## src/rtl/riscv_fetch_ctrl.sv

```systemverilog
// Instruction fetch controller: issues one word-aligned fetch at a time to
// instruction memory and stages the returned instruction in a one-entry
// output buffer. Redirects retarget the PC, flush the buffer and kill the
// response of any request already accepted.
module riscv_fetch_ctrl #(
    parameter logic [31:0] RESET_PC = 32'h0000_2000
) (
    input  logic        clk,
    input  logic        rst,
    // Instruction-memory request channel
    output logic        imem_req_valid,
    input  logic        imem_req_ready,
    output logic [31:0] imem_req_addr,
    // Instruction-memory response channel
    input  logic        imem_resp_valid,
    input  logic [31:0] imem_resp_data,
    // Control flow
    input  logic        redirect_valid,
    input  logic [31:0] redirect_pc,
    input  logic        stall,
    // Output buffer towards decode
    input  logic        f_ready,
    output logic        f_valid,
    output logic [31:0] f_inst,
    output logic [31:0] f_pc,
    output logic        fetch_misaligned
);

    localparam logic [31:0] NOP = 32'h0000_0013;

    typedef enum logic [1:0] {
        StIdle,
        StReq,
        StWait
    } state_e;

    state_e      state_q, state_d;
    logic [31:0] pc_q, pc_d;
    logic [31:0] inflight_pc_q, inflight_pc_d;
    logic        kill_q, kill_d;
    logic        f_valid_q, f_valid_d;
    logic [31:0] f_inst_q, f_inst_d;
    logic [31:0] f_pc_q, f_pc_d;
    logic        misaligned_q, misaligned_d;

    logic drain;
    logic req_valid;
    logic accept;
    logic load;

    // Handshake terms shared by the FSM and the output buffer
    always_comb begin
        drain     = f_valid_q && f_ready && !stall;
        // A request only goes out when the buffer will have room for its answer.
        req_valid = (state_q == StReq) && (!f_valid_q || drain);
        accept    = req_valid && imem_req_ready;
        // Responses outside WAIT are protocol violations and never reach the buffer.
        load      = (state_q == StWait) && imem_resp_valid && !kill_q && !redirect_valid;
    end

    // FSM next state, fetch PC and kill tracking
    always_comb begin
        state_d       = state_q;
        pc_d          = pc_q;
        inflight_pc_d = inflight_pc_q;
        kill_d        = kill_q;

        unique case (state_q)
            StIdle: begin
                state_d = StReq;
            end
            StReq: begin
                if (accept) begin
                    state_d       = StWait;
                    inflight_pc_d = pc_q;
                    pc_d          = pc_q + 32'd4;
                    // The request just accepted belongs to the old stream.
                    kill_d        = redirect_valid;
                end
            end
            StWait: begin
                if (imem_resp_valid) begin
                    state_d = StReq;
                    kill_d  = 1'b0;
                end else if (redirect_valid) begin
                    kill_d = 1'b1;
                end
            end
            default: begin
                state_d = StIdle;
            end
        endcase

        // Redirect overrides any sequential advance.
        if (redirect_valid) begin
            pc_d = {redirect_pc[31:2], 2'b00};
        end
    end

    // Output buffer next state and sticky misalignment flag
    always_comb begin
        f_valid_d    = f_valid_q;
        f_inst_d     = f_inst_q;
        f_pc_d       = f_pc_q;
        misaligned_d = misaligned_q | (redirect_valid && (redirect_pc[1:0] != 2'b00));

        if (redirect_valid) begin
            f_valid_d = 1'b0;
        end else if (load) begin
            // A load in the same cycle as a drain simply replaces the entry.
            f_valid_d = 1'b1;
            f_inst_d  = imem_resp_data;
            f_pc_d    = inflight_pc_q;
        end else if (drain) begin
            f_valid_d = 1'b0;
        end
    end

    // State registers with asynchronous active-low reset
    always_ff @(posedge clk or negedge rst) begin
        if (!rst) begin
            state_q       <= StIdle;
            pc_q          <= RESET_PC;
            inflight_pc_q <= RESET_PC;
            kill_q        <= 1'b0;
            f_valid_q     <= 1'b0;
            f_inst_q      <= NOP;
            f_pc_q        <= 32'h0000_0000;
            misaligned_q  <= 1'b0;
        end else begin
            state_q       <= state_d;
            pc_q          <= pc_d;
            inflight_pc_q <= inflight_pc_d;
            kill_q        <= kill_d;
            f_valid_q     <= f_valid_d;
            f_inst_q      <= f_inst_d;
            f_pc_q        <= f_pc_d;
            misaligned_q  <= misaligned_d;
        end
    end

    assign imem_req_valid   = req_valid;
    assign imem_req_addr    = pc_q;
    assign f_valid          = f_valid_q;
    assign f_inst           = f_inst_q;
    assign f_pc             = f_pc_q;
    assign fetch_misaligned = misaligned_q;

endmodule
```

## config.mk

```make
export PLATFORM = asap7
export DESIGN_NAME = riscv_fetch_ctrl
export DESIGN_NICKNAME = d
export VERILOG_FILES = /design/src/rtl/riscv_fetch_ctrl.sv
export SDC_FILE = /design/constraint.sdc
export NUM_CORES = 1
export LEC_CHECK = 0
export ABC_AREA = 1
export BUFFER_PORTS_ARGS = -buffer_cell BUFx2_ASAP7_75t_R
export CAP_MARGIN = 40
export CORE_ASPECT_RATIO = 2
export CORE_MARGIN = 1
export CORE_UTILIZATION = 57
export CORNER = TC
export CTS_BUF_LIST = BUFx8_ASAP7_75t_R
export CTS_CLUSTER_SIZE = 20
export DETAILED_ROUTE_END_ITERATION = 8
export PLACE_DENSITY_LB_ADDON = 0.2
export SETUP_SLACK_MARGIN = 10.0
export SYNTH_ARGS = -nofsm -noshare
export SYNTH_HDL_FRONTEND = slang
export SYNTH_SLANG_ARGS = --single-unit
```

## constraint.sdc

```tcl
# times in ps, capacitances in fF
create_clock -name clk -period 270 [get_ports clk]
set_input_delay 40.5 -clock clk [delete_from_list [all_inputs] [get_ports clk]]
set_output_delay 40.5 -clock clk [all_outputs]
set_load 1 [all_outputs]
```

# Word-level counts from Yosys, hierarchy flattened
# Index checks and enable logic that the tools add are counted.
[word_totals]
out_inout_bits = 99
ff_bits = 133
inputBits = 71
word_cells = 53
[op_classes]
n_eq_ne = 5
addsub = 1
reduce_logical = 24
muxes = 13
bitwise_logic = 2
[op_table]
columns = ["operator", "n"]
rows = [
  ["32-bit 2-to-1 mux", 3],
  ["32-bit by 3-bit adder with 32-bit output, second input constant", 1],
  ["1-bit logical AND", 8],
  ["2-bit AND reduction", 4],
  ["2-bit nonzero test", 4],
  ["1-bit 2-to-1 mux", 6],
  ["2-bit one-hot mux with 3 select lines", 1],
  ["1-bit zero test", 4],
  ["2-bit 2-to-1 mux", 2],
  ["2-bit != test, second input constant", 2],
  ["3-bit != test, second input constant", 1],
  ["3-bit AND reduction", 1],
  ["3-bit nonzero test", 1],
  ["2-bit by 1-bit == test with 1-bit output, second input constant", 1],
  ["2-bit == test, second input constant", 1],
  ["2-bit zero test", 1],
  ["1-bit one-hot mux with 2 select lines", 1],
  ["1-bit logical OR", 1],
  ["1-bit inverter", 1],
  ["1-bit bitwise OR", 1],
]

# Depth between registers and ports, before layout
# Gate-level depths: netlist (run 1).
[logic_depth]
word_depth = 8
ltp_mapped = 8
ltp_nobuf = 8

# Worst setup path after synthesis (run 1)
# Ideal clock, no wire load.
[synth_path]
path_kind = "flip-flop to flip-flop"
from = "register pc_q[2], in the netlist imem_req_addr[2]"
to = "register pc_q[11], in the netlist imem_req_addr[11]"
path_buffers = 0
stages_incl_launch_ff = 7
arrival_time_ps = 233.9
t_required_ps = 243.2
setup_slack_ps = 9.3
setup_ps = 26.8
synth_period_minus_slack_ps = 260.7
cell_sequence = "DFFASRHQNx1 NOR2x2 NAND2x2 NOR2x2 AND2x2 XOR2x2 OAI21x1"
[synth_via]
elab_chain_len = 4
[synth_lines]
columns = ["item", "line", "source"]
rows = [
  ["start: declaration", "38", "logic [31:0] pc_q, pc_d;"],
  ["start signal: assignment", "132", "pc_q <= pc_d;"],
  ["32-bit by 3-bit adder with 32-bit output", "76", "pc_d = pc_q + 32'd4;"],
  ["32-bit 2-to-1 mux", "73", "if (accept) begin"],
  ["32-bit 2-to-1 mux", "68", "unique case (state_q)"],
  ["32-bit 2-to-1 mux", "95", "if (redirect_valid) begin"],
]
# No other way between the ends. The select of a mux whose other input is x is not followed.
# A chain may end at the register's enable or synchronous reset.

# Worst setup path in the final report (run 1)
[layout_path]
from = "register state_q[1]"
to = "register f_pc_q[18], in the netlist f_pc[18]"
[layout_via]
elab_chain_len = 5
[layout_lines]
columns = ["item", "line", "source"]
rows = [
  ["start: declaration", "37", "state_e state_q, state_d;"],
  ["start signal: assignment", "122", "state_q <= StIdle;"],
  ["start signal: assignment", "131", "state_q <= state_d;"],
  ["2-bit == test", "58", "load = (state_q == StWait) && imem_resp_valid && !kill_q && !redirect_valid;"],
  ["1-bit logical AND (3 in series)", "58", ""],
  ["2-bit AND reduction (no line)", "--", ""],
  ["end signal: assignment", "137", "f_pc_q <= f_pc_d;"],
  ["end: declaration", "43", "logic [31:0] f_pc_q, f_pc_d;"],
]
# No other way between the ends.

==> impl_metrics.yaml, run 1 <==
route:
  via_per_inst: 5.89
  drcViolationCount: 0
  wl_m3_mm: 1.08
  wl_per_cell_um: 1.68
  drtIter0Drc: 139
  vias: 7191
  m4_length_um: 201
  wl_m2_um: 660
  drt-pass1-iter-count: 3
  drtAntennaViolNets: 0
  drt_wl_total_mm: 2.06
clock_tree:
  cts.path.max_buffers: 2
  clk_latency_ps: 64
  clkTransAtPathRegs_ps: 16
  htree_num_levels: 4
  cts_made_buffers: 17
  clkSinkCount: 127
  cts_tree: "built"
  root_buffer: "BUFx8"
min_path:
  hold_class: "in2async"
timing:
  fin_crit_ps: 268
  rsz0062_at_grt: "true"
  period_share: 0.991
  slew_headroom: 0.614
  finalClockSkew_ps: 4.61
  setup_viol: 0
  finalSetupTns_ps: 0
  max_freq_mhz: 3740
  setup_ws_ps: 2.31
  holdWs_ps: 5.51
  drv_slew: 0
  hold_viol_final: 0
  worstMarginPinSlew_ps: 123
grt:
  grt_pass1_vias: 6970
  overflow: 0
  grt.total_usage: 0.111
  grt_max_degree: 82
  grt_first_pass_wirelength_mm: 3.25
finish:
  fin_area_um2: 130
  fillers: 865
  area_growth_pct: 32.8
  layout-drive-gt1-share: 0.351
  seqCellArea_um2: 48.1
  multiInputGateArea_um2: 41.7
  diodes: 0
  final_cells: 1221
  layout.nets: 1143
yosys:
  ys_seq_area_frac: 0.493
  yosysMostFrequentCell: "DFFASRHQNx1"
  synthCells: 705
  syn-mean-instance-area_um2: 0.139
  synth_seq_cells: 127
  yosysUniqueCellTypes: 31
  synth_top_area_share: 0.493
  async_flop_share: 1.00
  synthTopCellsByCount: "DFFASRHQNx1, INVx1, NOR2x1"
  synth_area_leaders: "DFFASRHQNx1, NOR2x1, NAND2x1"
  ys_warn_count: 1
  syn_area_um2: 97.7
  yosysTopAreaCell: "DFFASRHQNx1"
  dominantRegCellSynth: "DFFASRHQNx1"
setup_path:
  r2r-start: "state_q[1]"
  start_kind: "register"
  crit_fanout: 44
  r2r_setup_slack_ps: 2
  crit_type: "reg2reg"
  cp.required_ps: 314
  r2r_end: "f_pc[18]"
  ff2ff_path_depth: 6
  worst_ep_arrival_time_ps: 312
  cp-end-kind: "register"
power:
  p_per_area_nw_per_um2: 19000
  p_leak_nw: 89.1
  vdd_ir_drop_max_mv: 5.75
die:
  rows: 68
  fp.dieW_um: 11.3
  core_um2: 169
  die_h_um: 20.5
  start_util: 0.580
  io-pin-count: 170
  dieArea_um2: 231
place:
  io_buffers: 165
  place_area_um2: 120
  dp_slack_ps: 9.63
  gp_congestion: 0.549
  hpwl_mm: 1.54
  place_inst: 1128
job:
  maxCapViolCount: 0
outcome:
  status: "completed"
[timing repair]
| item | CTS | global route |
|---|---|---|
| setup buffers | 6 | 11 |
| cloned | 0 | 2 |
| resized for setup | 1 | 15 |
| hold buffers | 42 | 0 |
| hold endpoints to repair | 56 | 0 |
| pin swaps | 1 | 11 |
| setup endpoints to repair | 22 | 46 |
[cells by family (layout without fill, tap and decap cells)]
group / Yosys count / count (layout) / share of synthesized area
other: 2 / 131 / 0.000895
buffers and inverters: 153 / 404 / 0.0835
flip-flops: 127 / 127 / 0.493
XOR/XNOR: 10 / 10 / 0.0169
AO/OA/AOI/OAI: 174 / 174 / 0.180
AND/OR/NAND/NOR: 239 / 239 / 0.226
[where the power goes]
group          switching [mW]  internal [mW]
registers               0.163          0.846
clock network           0.233          0.247
logic                   0.467          0.515
total                   0.863           1.61
[registers in the layout (all words and copies together), names as in the netlist]
signal,flops
state_q,2
f_valid,1
f_inst,32
imem_req_addr,30
fetch_misaligned,1
kill_q,1
inflight_pc_q,30
f_pc,30
[critical path, cell delays in order, from the launching register on]
cell	delay [ps]
DFFASRHQNx1	60
BUFx3	26
NOR2x2	14
AND4x2	53
BUFx6f	25
BUFx16f	24
OA21x2	32
[area by class of cell]
cell class                      count  share of cell area
Inverter                          120              0.0416
Tap cell                          136              0.0306
Clock buffer                       18              0.0243
Sequential cell                   127               0.371
Multi-Input combinational cell    423               0.321
Tie cell                          131              0.0441
Timing Repair Buffer              252               0.159
Clock inverter                     14             0.00865
[per-layer routing]
layer | track usage | vias up | part of all wire
M1 | - | 2762 | -
M2 | 0.227 | 3855 | 0.32
M3 | 0.238 | 450 | 0.53
M4 | 0.0326 | 124 | 0.098
M5 | 0.0416 | 0 | 0.054
M6 | 0 | 0 | 0
M7 | 0 | - | 0
[worst max path at each step]
| stage | start | to | slack [ps] | cells past startpoint |
|---|---|---|---|---|
| CTS | imem_req_addr[15] | imem_req_addr[18] | 11 | 6 |
| global route | state_q[0] | imem_req_addr[30] | 4 | 8 |
| detailed placement | f_valid | inflight_pc_q[17] | 10 | 7 |
| floorplan | imem_req_addr[2] | imem_req_addr[23] | 10 | 8 |
| finish | state_q[1] | f_pc[18] | 2 | 6 |
| global placement | imem_req_addr[17] | imem_req_addr[31] | 12 | 7 |
[placed cells by master, fill, tap and decap left out, drive strengths merged]
| cell | count |
|---|---|
| INV | 134 |
| NAND2 | 96 |
| AOI22 | 5 |
| OAI21 | 38 |
| AND4 | 1 |
| OA21 | 43 |
| NAND3 | 5 |
| OAI22 | 1 |
| AND2 | 21 |
| OR3 | 1 |
| NOR3 | 1 |
| TIEHI | 127 |
| OR4 | 2 |
| NOR2 | 112 |
| BUF | 270 |
| AOI21 | 7 |
| XOR2 | 10 |
| DFFASRHQN | 127 |
| AO22 | 1 |
| TIELO | 4 |
| AO21 | 79 |
[through the flow]
| step | total power [mW] | util |
|---|---|---|
| 2_1_floorplan | 1.65 | - |
| 3_3_place_gp | 1.94 | 0.710 |
| 3_5_place_dp | 1.95 | 0.710 |
| 4_1_cts | 2.45 | 0.758 |
| 5_1_grt | 2.56 | 0.770 |
| 6_report | 2.47 | 0.770 |
(Power assumes the default switching activity.)
==> run 2: changes to the inputs <==
Settings changed: PLACE_DENSITY set to 0.84, PLACE_DENSITY_LB_ADDON 0.2 to unset.
==> run 2 against run 1 <==
  * Final area is 0.17% lower
  * Sequential cell count stayed put
  * Largest power group unchanged
  * Worst hold slack worse by 3.3 ps
  * Clock skew hardly changed
  * Highest routed layer unchanged
  * Via count is 0.28% higher
  * Combinational power is 0.4% lower
  * Total power is 0.31% higher
  * Critical path type unchanged
  * Critical path depth stayed put
  * Core utilization is 0.13 points lower
==> impl_metrics.yaml, run 2 (synthesis results as in run 1) <==
timing:
  rsz0062_at_grt: "true"
  max_freq_mhz: 3870
  setup_viol: 0
  drv_slew: 0
  fin_crit_ps: 258
  setup_ws_ps: 11.9
  holdWs_ps: 2.20
  finalSetupTns_ps: 0
  period_share: 0.956
  worstMarginPinSlew_ps: 144
  finalClockSkew_ps: 4.62
  slew_headroom: 0.550
  hold_viol_final: 0
route:
  drtIter0Drc: 122
  wl_per_cell_um: 1.67
  via_per_inst: 5.87
  wl_m2_um: 652
  drcViolationCount: 0
  wl_m3_mm: 1.07
  drt-pass1-iter-count: 4
  vias: 7211
  drtAntennaViolNets: 0
  drt_wl_total_mm: 2.05
  m4_length_um: 205
setup_path:
  ff2ff_path_depth: 6
  cp-end-kind: "register"
  start_kind: "register"
  crit_fanout: 7
  crit_type: "reg2reg"
  r2r_setup_slack_ps: 12
  cp.required_ps: 313
  worst_ep_arrival_time_ps: 301
  r2r_end: "imem_req_addr[12]"
  r2r-start: "imem_req_addr[2]"
clock_tree:
  cts_made_buffers: 17
  htree_num_levels: 4
  clkSinkCount: 127
  cts_tree: "built"
  clkTransAtPathRegs_ps: 15
  cts.path.max_buffers: 2
  root_buffer: "BUFx8"
  clk_latency_ps: 63
die:
  start_util: 0.580
  rows: 68
  core_um2: 169
  fp.dieW_um: 11.3
  io-pin-count: 170
  dieArea_um2: 231
  die_h_um: 20.5
place:
  place_area_um2: 121
  hpwl_mm: 1.60
  place_inst: 1144
  gp_congestion: 0.545
  dp_slack_ps: 8.40
  io_buffers: 165
finish:
  area_growth_pct: 32.6
  diodes: 0
  layout-drive-gt1-share: 0.351
  largest_reg_flops: 32
  final_common_cell: "BUFx2"
  layout.nets: 1150
  fillers: 897
  final_cells: 1228
  final_cell_mix: "BUFx2, DFFASRHQNx1, TIEHIx1"
  utilization: 0.769
  fin_area_um2: 130
power:
  vdd_ir_drop_max_mv: 6.60
  total_power_mw: 2.48
  p_leak_nw: 88.2
  p_per_area_nw_per_um2: 19100
outcome:
  status: "completed"
job:
  maxCapViolCount: 0
grt:
  grt_first_pass_wirelength_mm: 3.29
  grt.total_usage: 0.111
  grt_max_degree: 53
  overflow: 0
  grt_pass1_vias: 7074
min_path:
  hold_class: "in2async"
[run 2: changes by cell type in the layout (fill, tap and decap cells not counted), sizes merged]
cell  before  now
INV      134  131
BUF      270  280
[run 2: how the worst max path moves through the flow]
| stage | slack (ps) | from | end | cells after the start |
|---|---|---|---|---|
| after floorplan | 10 | imem_req_addr[2] | imem_req_addr[23] | 8 |
| after global placement | 13 | imem_req_addr[4] | imem_req_addr[23] | 8 |
| after detailed placement | 8 | imem_req_addr[4] | imem_req_addr[23] | 8 |
| after CTS | 11 | f_valid | inflight_pc_q[14] | 7 |
| after global routing | 2 | imem_req_addr[2] | imem_req_addr[23] | 8 |
| final | 12 | imem_req_addr[2] | imem_req_addr[12] | 6 |
[run 2: power by group]
group	total [mW]	switching (mW)	leakage (nW)	internal [mW]
Sequential	1.01	0.162	22.3	0.847
Combinational	0.978	0.465	60.1	0.513
Clock	0.493	0.217	5.81	0.276
Total	2.48	0.844	88.2	1.64
[run 2: repair_timing]
item	in CTS	in global routing
setup endpoints to repair	0	33
resized for setup	0	5
setup buffers	0	12
hold buffers	39	1
hold endpoints to repair	39	1
[run 2: cell type report]
class | count | area [µm²] | share of cell area
inverters | 120 | 5.38 | 0.0415
flip-flops and latches | 127 | 48.1 | 0.372
clock buffers | 21 | 3.67 | 0.0284
well taps | 136 | 3.97 | 0.0306
tie cells | 131 | 5.73 | 0.0442
repair buffers | 259 | 20.5 | 0.158
clock inverters | 11 | 0.773 | 0.00596
multi-input cells | 423 | 41.4 | 0.320
[run 2: worst max-delay path, cell delays in order (launching register included)]
cell         delay, ps
DFFASRHQNx1         68
NOR2x2              25
NAND2x2             29
NOR2x2              31
NAND2x1             34
XOR2x1              28
AO21x2              22
[run 2: per-layer routing]
layer  GRT usage  vias to the layer above  part of all wire
M7             0                        -                 0
M3         0.241                      472              0.52
M6             0                        0                 0
M1             -                     2776                 -
M5        0.0395                        0             0.057
M2         0.232                     3858              0.32
M4        0.0314                      105              0.10
==> run 3: changes to the inputs <==
Settings changed: CELL_PAD_IN_SITES_DETAIL_PLACEMENT set to 1, CELL_PAD_IN_SITES_GLOBAL_PLACEMENT set to 1, CORE_UTILIZATION 57 to 45.
==> run 3 against run 2 <==
  * Clock skew shrank 0.29 ps
  * Combinational power is essentially flat
  * Sequential cell count is the same
  * Setup slack lost 1.3 ps
  * Sequential power is essentially flat
  * Via count shrank 1.3%
  * Final area grew 1.2%
  * Clock power shrank 5.3%
  * Core utilization shrank 15 points
  * Non-clock buffer count grew 5
  * Sequential share of layout area shrank 0.44 points
  * Die area grew 23%
  * Largest cell class unchanged
==> impl_metrics.yaml, run 3 (synthesis results as in run 1) <==
finish:
  largest_reg_flops: 32
  area_growth_pct: 34.2
  final_cell_mix: "BUFx2, DFFASRHQNx1, TIEHIx1"
  layout-drive-gt1-share: 0.360
  diodes: 0
  layout.nets: 1155
  final_common_cell: "BUFx2"
route:
  drcViolationCount: 0
  vias: 7117
  drt_wl_total_mm: 2.36
  drtIter0Drc: 118
  wl_m2_um: 744
  m4_length_um: 189
  wl_per_cell_um: 1.89
  via_per_inst: 5.70
  drtAntennaViolNets: 0
  wl_m3_mm: 1.33
  drt-pass1-iter-count: 3
power:
  vdd_ir_drop_max_mv: 8.19
  p_per_area_nw_per_um2: 19000
  p_leak_nw: 90.0
setup_path:
  start_kind: "register"
  worstPathCellList: "BUFx3, NOR2x1, AND4x1, BUFx6f, BUFx3, NOR2x1, AO21x1"
  cp-end-kind: "register"
  cp.required_ps: 325
  crit_slowest_cell: "DFFASRHQNx1"
  worst_ep_arrival_time_ps: 314
  crit_type: "reg2reg"
  crit_fanout: 10
  critPathMaxStageDelay_ps: 65
timing:
  drv_slew: 0
  setup_ws_ps: 10.6
  rsz0062_at_grt: "true"
  finalSetupTns_ps: 0
  setup_viol: 0
  max_freq_mhz: 3860
  period_share: 0.961
  worstMarginPinSlew_ps: 98.5
  slew_headroom: 0.692
  finalClockSkew_ps: 4.33
  fin_crit_ps: 259
  hold_viol_final: 0
clock_tree:
  clkSinkCount: 127
  clkTransAtPathRegs_ps: 16
  cts_made_buffers: 17
  htree_num_levels: 4
  clk_latency_ps: 64
  cts_tree: "built"
  cts.path.max_buffers: 2
  root_buffer: "BUFx8"
place:
  dp_slack_ps: 9.81
  hpwl_mm: 1.83
  gp_congestion: 0.534
  io_buffers: 165
die:
  start_util: 0.459
  rows: 76
  io-pin-count: 170
  die_h_um: 22.8
  dieArea_um2: 284
  core_um2: 213
  fp.dieW_um: 12.4
grt:
  grt_first_pass_wirelength_mm: 3.70
  gr-usage-m3: 0.236
  grt_max_degree: 43
  m2_usage: 0.192
  grt.busiest_layer: "M3"
  grt.total_usage: 0.103
  overflow: 0
  grt_pass1_vias: 7224
  grtUsagem4: 0.0337
min_path:
  hold_class: "in2reg"
job:
  maxCapViolCount: 0
outcome:
  status: "completed"
## run 3: cell count changes in the layout (fill, tap and decap cells not counted), sizes merged
cell	change
INV	+4
BUF	+1
## run 3: critical path: cells and delay by family, from the launching register on
family / cells / cell delay [ps]
compound gates: 1 / 24
flops: 1 / 65
simple gates: 3 / 70
buf+inv: 3 / 86
## run 3: final cells by class
cell class / count / area (µm²)
clock inverters: 15 / 1.18
flip-flops and latches: 127 / 48.1
tie cells: 131 / 5.73
clock buffers: 17 / 2.97
fillers: 1671 / 81.6
well taps: 152 / 4.43
multi-input cells: 423 / 42.0
repair buffers: 264 / 21.3
inverters: 120 / 5.35
## run 3: through the flow
stage,cells,utilization,cell area [µm²],hold WS (ps),power (mW)
floorplan,834,-,103,13.8,1.65
global placement,1158,0.571,121,54.8,1.96
detailed placement,1158,0.571,121,54.3,1.98
CTS,1236,0.606,129,6.68,2.46
global route,1249,0.616,131,7.36,2.59
finish,1249,0.616,131,9.46,2.49
## run 3: power breakdown
group / total, mW / leakage, nW / internal, mW / switching, mW
clock: 0.467 / 5.36 / 0.236 / 0.232
sequential: 1.01 / 22.3 / 0.847 / 0.163
combinational: 1.01 / 62.4 / 0.529 / 0.485
total: 2.49 / 90.0 / 1.61 / 0.880
## run 3: what timing repair did
item | 4_1_cts | 5_1_grt
gates resized for setup | 1 | 14
hold buffers | 44 | 0
setup endpoints to repair | 3 | 36
hold endpoints to repair | 60 | 0
cloned | 0 | 1
pin swaps | 1 | 4
setup buffers | 2 | 12
## run 3: path summary, 6_finish.rpt
kind                       slack, ps  depth (start not counted)              from           endpoint
setup reg to reg                  11                          7        state_q[1]         f_inst[27]
max in group asynchronous        159                          4               rst  imem_req_addr[13]
hold / removal                     9                          4   redirect_pc[24]  imem_req_addr[24]
setup / recovery                  11                          7        state_q[1]         f_inst[27]
min in group asynchronous         17                          3               rst   imem_req_addr[4]
hold reg to reg                   55                          1  fetch_misaligned   fetch_misaligned
## run 3: per-layer routing
| metal | up-vias | share of wire |
|---|---|---|
| M1 | 2788 | - |
| M2 | 3892 | 0.32 |
| M3 | 348 | 0.56 |
| M4 | 89 | 0.080 |
| M5 | 0 | 0.041 |
| M6 | 0 | 0 |
| M7 | - | 0 |
